`src/rtl/src_select_sync.sv`:
```
// rtl/src_select_sync.sv - synchronised, debounced, glitch-free N-channel source selector (optional status: SRC_SELECT_STATUS_EN)
module src_select_sync #(
    parameter int NCH           = 4,
    parameter int WIDTH         = 1,
    parameter int STABLE_CYCLES = 16,
    parameter int GAP_CYCLES    = 2,
    parameter int RESET_CH      = 0,
    localparam int SEL_W        = $clog2(NCH)
) (
    input  logic                 clk,
    input  logic                 rst_n,
    input  logic [SEL_W-1:0]     sel,
    input  logic [NCH*WIDTH-1:0] din,
    output logic [WIDTH-1:0]     dout,
    output logic [SEL_W-1:0]     cur_sel,
    output logic                 busy,
    output logic                 switch_pulse
`ifdef SRC_SELECT_STATUS_EN
    ,
    output logic [7:0]           switch_count,
    output logic                 abort_flag
`endif
);

    localparam int CNT_MAX = (STABLE_CYCLES > GAP_CYCLES) ? STABLE_CYCLES : GAP_CYCLES;
    localparam int CNT_W   = (CNT_MAX > 1) ? $clog2(CNT_MAX) : 1;

    localparam logic [SEL_W-1:0] RESET_SEL   = SEL_W'(RESET_CH);
    localparam logic [SEL_W:0]   NCH_V       = (SEL_W + 1)'(NCH);
    localparam logic [CNT_W-1:0] STABLE_LAST = CNT_W'(STABLE_CYCLES - 1);
    localparam logic [CNT_W-1:0] GAP_LAST    = CNT_W'((GAP_CYCLES > 0) ? GAP_CYCLES - 1 : 0);

    typedef enum logic [1:0] {RUN, DEBOUNCE, GAP} state_t;

    state_t           state, state_n;
    logic [SEL_W-1:0] sync_q1, sel_s;
    logic [SEL_W-1:0] cand, cand_n, cur_sel_n;
    logic [CNT_W-1:0] cnt, cnt_n;
    logic [WIDTH-1:0] dout_n;
    logic [WIDTH-1:0] ch [NCH];
    logic             in_range, valid_req, commit;

    // Split the flat input bus into per-channel words.
    always_comb begin
        for (int k = 0; k < NCH; k++) begin
            ch[k] = din[k*WIDTH +: WIDTH];
        end
    end

    assign in_range  = ({1'b0, sel_s} < NCH_V);
    assign valid_req = in_range && (sel_s != cur_sel);

    // Two-flop synchroniser for the switch input; parks on the reset channel.
    always_ff @(posedge clk or negedge rst_n) begin
        if (!rst_n) begin
            sync_q1 <= RESET_SEL;
            sel_s   <= RESET_SEL;
        end else begin
            sync_q1 <= sel;
            sel_s   <= sync_q1;
        end
    end

    // Next-state and output decode: debounce the candidate, blank during the gap, then commit.
    always_comb begin
        state_n   = state;
        cand_n    = cand;
        cnt_n     = cnt;
        cur_sel_n = cur_sel;
        commit    = 1'b0;
        dout_n    = ch[cur_sel];
        case (state)
            RUN: begin
                if (valid_req) begin
                    cand_n  = sel_s;
                    cnt_n   = '0;
                    state_n = DEBOUNCE;
                end
            end
            DEBOUNCE: begin
                if (sel_s == cand) begin
                    if (cnt == STABLE_LAST) begin
                        cnt_n = '0;
                        if (GAP_CYCLES == 0) begin
                            commit  = 1'b1;
                            state_n = RUN;
                        end else begin
                            state_n = GAP;
                        end
                    end else begin
                        cnt_n = cnt + CNT_W'(1);
                    end
                end else if ((sel_s == cur_sel) || !in_range) begin
                    state_n = RUN;
                end else begin
                    cand_n = sel_s;
                    cnt_n  = '0;
                end
            end
            GAP: begin
                dout_n = '0;
                if (cnt == GAP_LAST) begin
                    commit  = 1'b1;
                    cnt_n   = '0;
                    state_n = RUN;
                end else begin
                    cnt_n = cnt + CNT_W'(1);
                end
            end
            default: begin
                state_n = RUN;
                cnt_n   = '0;
            end
        endcase
        if (commit) begin
            cur_sel_n = cand;
        end
    end

    // Selector state and registered outputs; busy is taken from the next state so it rises on entry.
    always_ff @(posedge clk or negedge rst_n) begin
        if (!rst_n) begin
            state        <= RUN;
            cand         <= RESET_SEL;
            cnt          <= '0;
            cur_sel      <= RESET_SEL;
            dout         <= '0;
            busy         <= 1'b0;
            switch_pulse <= 1'b0;
        end else begin
            state        <= state_n;
            cand         <= cand_n;
            cnt          <= cnt_n;
            cur_sel      <= cur_sel_n;
            dout         <= dout_n;
            busy         <= (state_n != RUN);
            switch_pulse <= commit;
        end
    end

`ifdef SRC_SELECT_STATUS_EN
    logic abort;
    assign abort = (state == DEBOUNCE) && (sel_s != cand) && ((sel_s == cur_sel) || !in_range);

    // Saturating commit counter and sticky abort indicator.
    always_ff @(posedge clk or negedge rst_n) begin
        if (!rst_n) begin
            switch_count <= 8'd0;
            abort_flag   <= 1'b0;
        end else begin
            if (commit && (switch_count != 8'hFF)) begin
                switch_count <= switch_count + 8'd1;
            end
            if (abort) begin
                abort_flag <= 1'b1;
            end
        end
    end
`endif

endmodule

```
`config.mk`:
```
export PLATFORM = asap7
export DESIGN_NAME = src_select_sync
export DESIGN_NICKNAME = d
export VERILOG_FILES = /design/src/rtl/src_select_sync.sv
export SDC_FILE = /design/constraint.sdc
export NUM_CORES = 1
export LEC_CHECK = 0
export ABC_AREA = 1
export BUFFER_PORTS_ARGS = -buffer_cell BUFx4_ASAP7_75t_R
export CAP_MARGIN = 20
export CORE_ASPECT_RATIO = 1.5
export CORE_MARGIN = 2.5
export CORE_UTILIZATION = 54
export CORNER = BC
export CTS_BUF_LIST = BUFx4_ASAP7_75t_R
export DETAILED_ROUTE_END_ITERATION = 16
export HOLD_SLACK_MARGIN = 5.0
export PLACE_DENSITY = 0.79
export SYNTH_ARGS = -nofsm -noshare
export SYNTH_HDL_FRONTEND = slang
export SYNTH_SLANG_ARGS = --single-unit
export TNS_END_PERCENT = 1
```
`constraint.sdc`:
```
# times in ps, capacitances in fF
create_clock -name clk -period 140 [get_ports clk]
set_input_delay 28 -clock clk [delete_from_list [all_inputs] [get_ports clk]]
set_output_delay 28 -clock clk [all_outputs]
set_load 0.5 [all_outputs]
```
==> results of run 1 <==
==> power by group <==
part	internal (mW)	switching (mW)
clock network	0.0537	0.0580
logic	0.125	0.160
registers	0.177	0.0287
total	0.355	0.247
==> cells by family (layout without fill, tap and decap cells) <==
logic type                after synthesis  count (layout)  synth area share [%]
other                                   1              17                 0.305
DFF                                    17              17                  45.0
xor gates and xnor gates                9               9                  10.1
buffers and inverters                  18              57                  6.01
and+or+nand+nor                        30              30                  22.5
AOI/OAI and AO/OA                      21              21                  16.1
==> area by class of cell <==
type | count | share of cell area [%]
Tie cell | 17 | 3.73
Timing Repair Buffer | 35 | 16.2
Sequential cell | 17 | 32.3
Inverter | 18 | 4.54
Tap cell | 44 | 6.44
Clock inverter | 1 | 0.293
Clock buffer | 3 | 1.54
Multi-Input combinational cell | 60 | 35.0
==> state kept, by name (all words and copies together), names as in the netlist <==
signal        count
sel_s             2
dout              1
busy              1
sync_q1           2
switch_pulse      1
state             2
cand              2
cur_sel           2
cnt               4
==> layer usage <==
metal | global-route usage, % | wire, um | up-vias | share of wire (%)
M7 | 0 | 0 | - | 0
M4 | 1.07 | 18 | 16 | 7.0
M3 | 7.57 | 147 | 39 | 57
M6 | 0 | 0 | 0 | 0
M2 | 5.11 | 76 | 512 | 30
M5 | 1.71 | 16 | 0 | 6.2
M1 | - | - | 387 | -
==> worst min-delay path, delay by kind of cell <==
| family | cells | cell delay, ps |
|---|---|---|
| buffers and inverters | 3 | 38 |
==> layout by cell type (no fill, tap or decap), types with 2 or more instances in the layout <==
cell type	instances
INVx1	12
XOR2x2	7
DFFASRHQNx1	17
OA21x2	5
NAND2x1	12
TIEHIx1	17
NOR2x2	2
NAND2x2	3
BUFx4	13
OAI21x1	10
NAND3x1	2
INVx3	2
BUFx6f	2
NOR2x1	7
BUFx2	7
AOI21x1	3
INVx2	5
XNOR2x2	2
AO21x1	2
BUFx3	16
==> timing repair <==
| action | 4_1_cts | 5_1_grt |
|---|---|---|
| setup buffers | 4 | 0 |
| endpoints found under the setup margin | 11 | 11 |
| resized for setup | 6 | 1 |
| hold buffers | 7 | 0 |
| pin swaps | 5 | 0 |
| endpoints found under the hold margin | 19 | 0 |
==> worst max path at each step <==
stage,startpoint,endpoint,slack [ps],depth (start not counted)
global placement,sel_s[0]$_DFF_PN0_,busy$_DFF_PN0_,-4,5
CTS,cur_sel[1]$_DFFE_PN0P_,busy$_DFF_PN0_,-9,6
floorplan,sel_s[0]$_DFF_PN0_,busy$_DFF_PN0_,-8,5
detailed placement,sel_s[1]$_DFF_PN0_,cnt[2]$_DFFE_PN0P_,-6,5
finish,cur_sel[1]$_DFFE_PN0P_,busy$_DFF_PN0_,-10,6
global route,cur_sel[1]$_DFFE_PN0P_,busy$_DFF_PN0_,-13,6
==> through the flow <==
| stage | total power, mW | setup WS (ps) |
|---|---|---|
| 3_3_place_gp | 0.485 | -4.48 |
| 5_1_grt | 0.624 | -12.5 |
| 6_report | 0.602 | -10.3 |
| 2_1_floorplan | 0.427 | -8.25 |
| 3_5_place_dp | 0.487 | -5.81 |
| 4_1_cts | 0.603 | -8.96 |
==> flow_metrics.py, run 1 <==
metrics = {
    "synthesis": {
        "synthTopCellsByCount": "DFFASRHQNx1, INVx1, NAND2x1, OAI21x1",
        "synth.yosys.seq_area_share_pct": 45.0,
        "ys_ff_latch": 17,
        "synth_cell_types": 21,
        "synthesis.area_um2": 14.3,
        "yosysTopAreaCellShare_pct": 45.0,
        "yosysMostFrequentCell": "DFFASRHQNx1",
        "ys.flop_type": "DFFASRHQNx1",
        "yosysTopAreaCell": "DFFASRHQNx1",
        "async_flop_share_pct": 100,
        "syn_area_per_cell_um2": 0.149,
        "synthTopCellsByArea": "DFFASRHQNx1, OAI21x1, XOR2x2, NAND2x1, INVx1",
        "yosysWarningCount": 1,
        "syn_inst": 96,
    },
    "routing": {
        "drc": 0,
        "drtPass1Iterations": 3,
        "wire_per_inst_um": 1.32,
        "drt_wl_total_um": 257,
        "ant_nets": 0,
        "via_count": 954,
        "vias_per_cell": 4.89,
        "drt_iter0_markers": 14,
    },
    "run_status": {
        "status": "finished, violations left",
        "violations": "negative setup slack",
    },
    "layout": {
        "fillCellCount": 117,
        "layout.nets": 160,
        "n_antenna_cell": 0,
        "final_area_um2": 19.9,
        "postLayoutCoreUtil_pct": 80.7,
        "multi_input_area_um2": 6.97,
        "finalNonFillerCells": 195,
        "drive_gt1_share_pct": 45.0,
        "seq_area_um2": 6.44,
        "area_delta_synth_final_pct": 39.2,
    },
    "clock_network": {
        "clkLatencyLatePin_ps": 38,
        "htreeDepth": 1,
        "cts-buffers-inserted": 3,
        "cts.sinks": 17,
        "clockBufferDepth": 2,
        "cts_tree": "done",
        "root_buffer": "BUFx4",
        "clk_pin_slew_ps": 14,
    },
    "global_routing": {
        "track_usage_pct": 3.21,
        "grt_pass1_vias": 964,
        "grt_max_degree": 17,
        "grt_pass1_wl_um": 420,
        "grt_overflow_total": 0,
    },
    "sta": {
        "finalSetupTns_ps": -72.5,
        "clock_skew_ps": 2.10,
        "fmax_mhz": 6650,
        "finalCritPeriodShare_pct": 107,
        "relSlewSlack_pct": 84.0,
        "finalCriticalPeriod_ps": 150,
        "rsz0062_at_grt": "true",
        "tightest_slew_ps": 51.3,
        "finalHoldViolCount": 0,
        "final-max-slew-violation-count": 0,
        "final-setup-viol-count": 11,
        "setup_slack_ps": -10.3,
        "worst_hold_slack_ps": 7.55,
    },
    "placement": {
        "place_hpwl_um": 199,
        "dp_cells": 180,
        "dpl-instance-area_um2": 18.6,
        "port_buffers": 12,
        "globalplace.congestion": 0.466,
    },
    "floorplanning": {
        "chipHeight_um": 11.3,
        "ios": 13,
        "die_w_um": 9.20,
        "start_util_pct": 58.0,
        "dieArea_um2": 104,
        "rows": 22,
        "core_area_um2": 24.7,
    },
    "pwr": {
        "leakage_nw": 11.3,
        "cellPowerDensity_nw_per_um2": 30200,
        "irDropWorstVdd_mv": 13.4,
    },
    "critical_path": {
        "critPathKind": "flop to flop",
        "rr_endpoint": "busy$_DFF_PN0_",
        "slowest_stage": "DFFASRHQNx1",
        "critPathRequiredTime_ps": 165,
        "crit_fanout": 3,
        "critPathMaxStageDelay_ps": 44,
        "path_buf_inv": 1,
        "ff2ff_path_depth": 6,
        "worst_setup_path_start_kind": "flop",
        "cp.arrival_ps": 175,
        "r2r_setup_slack_ps": -10,
        "cp-end-kind": "flop",
        "cpLargestDelayFamily": "flip-flops",
        "reg2reg_from": "cur_sel[1]$_DFFE_PN0P_",
        "path_cells": "BUFx3, XOR2x2, OAI21x1, NOR2x1, AOI21x1, NAND2x2",
    },
    "run": {
        "max-cap-violations": 0,
    },
    "min_path": {
        "hold_class": "input port to async pin",
    },
}
(Power assumes the default switching activity.)
==> run 2: changes to the inputs <==
REMOVE_ABC_BUFFERS = 1   (was not set)
==> flow_metrics.py, run 2 (same netlist as run 1, synthesis figures left out) <==
metrics = {
    "run_status": {
        "status": "finished, violations left",
        "violations": "negative setup slack",
    },
    "global_routing": {
        "track_usage_pct": 3.32,
        "grt_pass1_wl_um": 438,
        "grt_overflow_total": 0,
        "grt_max_degree": 18,
        "grt_pass1_vias": 1002,
    },
    "clock_network": {
        "clk_pin_slew_ps": 16,
        "clockBufferDepth": 2,
        "cts-buffers-inserted": 3,
        "cts_tree": "done",
        "root_buffer": "BUFx4",
        "htreeDepth": 1,
        "clkLatencyLatePin_ps": 38,
        "cts.sinks": 17,
    },
    "floorplanning": {
        "start_util_pct": 58.0,
        "ios": 13,
        "die_w_um": 9.20,
        "chipHeight_um": 11.3,
        "core_area_um2": 24.7,
        "rows": 22,
        "dieArea_um2": 104,
    },
    "routing": {
        "drc": 0,
        "drt_wl_total_um": 268,
        "vias_per_cell": 4.99,
        "via_count": 963,
        "ant_nets": 0,
        "drtPass1Iterations": 2,
        "wire_per_inst_um": 1.39,
        "drt_iter0_markers": 12,
    },
    "critical_path": {
        "worst_setup_path_start_kind": "flop",
        "crit_fanout": 3,
        "cp.arrival_ps": 177,
        "critPathKind": "flop to flop",
        "cp-end-kind": "flop",
        "critPathRequiredTime_ps": 165,
    },
    "sta": {
        "finalCritPeriodShare_pct": 109,
        "fmax_mhz": 6570,
        "setup_slack_ps": -12.2,
        "finalSetupTns_ps": -89.3,
        "clock_skew_ps": 2.13,
        "relSlewSlack_pct": 82.9,
        "rsz0062_at_grt": "true",
        "final-max-slew-violation-count": 0,
        "finalHoldViolCount": 0,
        "final-setup-viol-count": 11,
        "tightest_slew_ps": 54.6,
        "finalCriticalPeriod_ps": 152,
    },
    "layout": {
        "area_delta_synth_final_pct": 38.5,
        "largest_reg_flops": 4,
        "largest_register": "cnt",
        "layout.nets": 158,
        "n_antenna_cell": 0,
        "postLayoutCoreUtil_pct": 80.3,
        "drive_gt1_share_pct": 45.0,
        "layout_common_cells": "DFFASRHQNx1, TIEHIx1, BUFx3",
    },
    "pwr": {
        "leakage_nw": 11.3,
        "irDropWorstVdd_mv": 14.6,
        "cellPowerDensity_nw_per_um2": 30600,
    },
    "placement": {
        "globalplace.congestion": 0.493,
        "port_buffers": 12,
        "place_hpwl_um": 220,
    },
    "run": {
        "max-cap-violations": 0,
    },
    "min_path": {
        "hold_class": "input port to flop",
    },
}
-- run 2: cell types whose count changed in the layout (fill, tap and decap cells not counted) --
cell     before  now
BUFx3        16   15
NAND2x1      12   11
BUFx2         7    6
NAND2x2       3    4
-- run 2: worst paths after layout --
kind | startpoint | end | slack [ps] | depth (start not counted)
worst min register to register | sync_q1[0]$_DFF_PN0_ | sel_s[0]$_DFF_PN0_ | 32 | 1
worst max register to register | cur_sel[1]$_DFFE_PN0P_ | busy$_DFF_PN0_ | -12 | 6
min in group asynchronous | rst_n | cand[0]$_DFFE_PN0P_ | 23 | 3
worst max-delay path | cur_sel[1]$_DFFE_PN0P_ | busy$_DFF_PN0_ | -12 | 6
worst min-delay path | sel[0] | sync_q1[0]$_DFF_PN0_ | 17 | 3
max in group asynchronous | rst_n | sel_s[1]$_DFF_PN0_ | 105 | 3
-- run 2: layer usage --
| metal | GRT usage (%) | wire [um] |
|---|---|---|
| M2 | 5.09 | 77 |
| M3 | 8.13 | 159 |
| M4 | 0.955 | 12 |
| M5 | 1.79 | 18 |
| M6 | 0 | 0 |
| M7 | 0 | 0 |
-- run 2: layout make-up --
type	instances	area (um^2)
clock buffer	3	0.306
multi-input combinational	60	7.03
fill	134	4.87
sequential	17	6.44
inverter	18	0.904
timing repair buffer	33	3.06
clock inverter	1	0.0583
tap	44	1.28
tie	17	0.744
-- run 2: critical path, cell delays in order, from the launching register on --
cell and delay (ps):
DFFASRHQNx1 45, BUFx3 17, XOR2x2 28, OAI21x1 12
NOR2x1 12, AOI21x1 14, NAND2x2 9
-- run 2: timing repair --
action,4_1_cts,5_1_grt
hold buffers,6,0
endpoints found under the hold margin,19,0
setup endpoints to repair,11,11
pin swaps,5,5
setup buffers,3,0
gates resized for setup,7,1
-- run 2: metrics by stage --
stage	std cells	hold slack, ps	worst slack (ps)	cell area, um^2	power, mW
final	193	16.6	-12.2	19.8	0.607
after global routing	193	16.8	-14.7	19.8	0.625
after CTS	193	16.7	-9.69	19.8	0.605
after detailed placement	180	32.1	-7.72	18.6	0.491
after global placement	180	31.2	-7.65	18.6	0.487
after floorplan	112	11.1	-10.7	15.0	0.428
-- run 2: power breakdown --
part	internal [mW]	switching, mW	leakage [nW]
clock	0.0537	0.0590	0.261
combinational	0.124	0.164	9.12
sequential	0.177	0.0288	1.88
total	0.355	0.252	11.3
==> run 3: changes to the inputs <==
CTS_CLUSTER_SIZE = 8   (was not set)
REMOVE_ABC_BUFFERS = not set   (was 1)
clock period = 130 ps   (was 140 ps; I/O delays follow)
==> flow_metrics.py, run 3 (same netlist as run 1, synthesis figures left out) <==
metrics = {
    "run_status": {
        "status": "finished, violations left",
        "violations": "negative setup slack",
    },
    "routing": {
        "drc": 0,
        "ant_nets": 0,
        "wire_per_inst_um": 1.33,
        "drt_wl_total_um": 264,
        "drt_iter0_markers": 8,
        "vias_per_cell": 4.87,
        "drtPass1Iterations": 2,
        "via_count": 965,
    },
    "sta": {
        "finalCriticalPeriod_ps": 151,
        "final-setup-viol-count": 14,
        "relSlewSlack_pct": 82.7,
        "final-max-slew-violation-count": 0,
        "finalHoldViolCount": 0,
        "clock_skew_ps": 2.85,
        "rsz0062_at_grt": "true",
        "finalSetupTns_ps": -211,
        "fmax_mhz": 6610,
        "finalCritPeriodShare_pct": 116,
        "setup_slack_ps": -21.4,
        "tightest_slew_ps": 55.3,
    },
    "floorplanning": {
        "dieArea_um2": 104,
        "core_area_um2": 24.7,
        "ios": 13,
        "rows": 22,
        "chipHeight_um": 11.3,
        "start_util_pct": 58.0,
        "die_w_um": 9.20,
    },
    "layout": {
        "multi_input_area_um2": 6.97,
        "largest_register": "cnt",
        "layout.nets": 163,
        "mostFrequentLayoutCell": "BUFx3",
        "drive_gt1_share_pct": 46.1,
        "n_antenna_cell": 0,
        "fillCellCount": 116,
        "postLayoutCoreUtil_pct": 81.8,
        "layout_common_cells": "BUFx3, DFFASRHQNx1, TIEHIx1",
        "seq_area_um2": 6.44,
        "largest_reg_flops": 4,
        "area_delta_synth_final_pct": 41.0,
    },
    "global_routing": {
        "track_usage_pct": 3.34,
        "grt_overflow_total": 0,
        "grt_max_degree": 18,
        "grt_pass1_wl_um": 439,
        "grt_pass1_vias": 1004,
    },
    "critical_path": {
        "critPathKind": "flop to flop",
        "critPathRequiredTime_ps": 156,
        "slowest_stage": "DFFASRHQNx1",
        "crit_fanout": 3,
        "critPathMaxStageDelay_ps": 44,
        "worst_setup_path_start_kind": "flop",
        "cp-end-kind": "flop",
        "path_cells": "BUFx3, XOR2x2, OAI21x1, NOR2x1, AOI21x1, NAND2x2",
        "cp.arrival_ps": 177,
    },
    "clock_network": {
        "clockBufferDepth": 2,
        "cts-buffers-inserted": 3,
        "cts.sinks": 17,
        "clkLatencyLatePin_ps": 39,
        "root_buffer": "BUFx4",
        "htreeDepth": 1,
        "clk_pin_slew_ps": 16,
        "cts_tree": "done",
    },
    "pwr": {
        "leakage_nw": 11.6,
        "power.total_mw": 0.667,
        "irDropWorstVdd_mv": 16.0,
        "cellPowerDensity_nw_per_um2": 33000,
    },
    "run": {
        "max-cap-violations": 0,
    },
    "placement": {
        "place_hpwl_um": 202,
        "place_ws_ps": -16.2,
        "port_buffers": 12,
        "globalplace.congestion": 0.471,
    },
    "min_path": {
        "hold_class": "input port to flop",
    },
}
==> run 3: changes by cell type in the layout (fill, tap and decap cells not counted), sizes merged <==
cell	previous run	this run
BUF	36	41
==> run 3: final timing paths <==
path                                             start                   end  slack, ps  cells past startpoint
max in group asynchronous                        rst_n  sync_q1[0]$_DFF_PN0_         98                      3
min in group asynchronous                        rst_n    state[0]$_DFF_PN0_         20                      3
worst min-delay path                            sel[1]  sync_q1[1]$_DFF_PN0_         14                      3
worst min register to register    sync_q1[0]$_DFF_PN0_    sel_s[0]$_DFF_PN0_         31                      1
worst max-delay path            cur_sel[0]$_DFFE_PN0P_        busy$_DFF_PN0_        -21                      6
worst max register to register  cur_sel[0]$_DFFE_PN0P_        busy$_DFF_PN0_        -21                      6
==> run 3: where the power goes <==
part | total, mW | leakage [nW] | switching [mW] | internal [mW]
sequential | 0.221 | 1.88 | 0.0305 | 0.190
clock | 0.120 | 0.261 | 0.0625 | 0.0578
combinational | 0.325 | 9.46 | 0.178 | 0.147
==> run 3: final cells by class <==
cell class / instances / area share, %
tap: 44 / 6.35
clock buffer: 3 / 1.52
clock inverter: 1 / 0.289
tie: 17 / 3.68
sequential: 17 / 31.9
inverter: 18 / 4.40
multi-input combinational: 60 / 34.5
timing repair buffer: 38 / 17.3
==> run 3: critical path, delay by kind of cell, from the launching register on <==
kind,cells,cell delay (ps)
compound gates,2,27
xor+xnor,1,29
flops,1,44
buf+inv,1,17
simple gates,2,22
==> run 3: stage by stage <==
step / area, um^2 / hold slack [ps] / cells
floorplan: 15.0 / 9.10 / 112
global placement: 18.7 / 31.1 / 182
detailed placement: 18.7 / 31.2 / 182
CTS: 20.2 / 14.4 / 198
global route: 20.2 / 13.4 / 198
finish: 20.2 / 14.3 / 198
==> run 3: repair_timing <==
action                                 in CTS  in global routing
setup buffers                               6                  0
endpoints found under the hold margin      19                  0
setup endpoints to repair                  14                 16
pin swaps                                   5                  2
gates resized for setup                     5                  2
hold buffers                                6                  0
==> run 3: routing by layer <==
metal | share of wire (%) | wire [um] | global-route usage, % | vias up
M7 | 0 | 0 | 0 | -
M6 | 0 | 0 | 0 | 0
M5 | 5.7 | 15 | 1.83 | 0
M4 | 5.3 | 14 | 1.11 | 13
M3 | 56 | 148 | 7.48 | 32
M2 | 32 | 85 | 5.75 | 527
M1 | - | - | - | 393
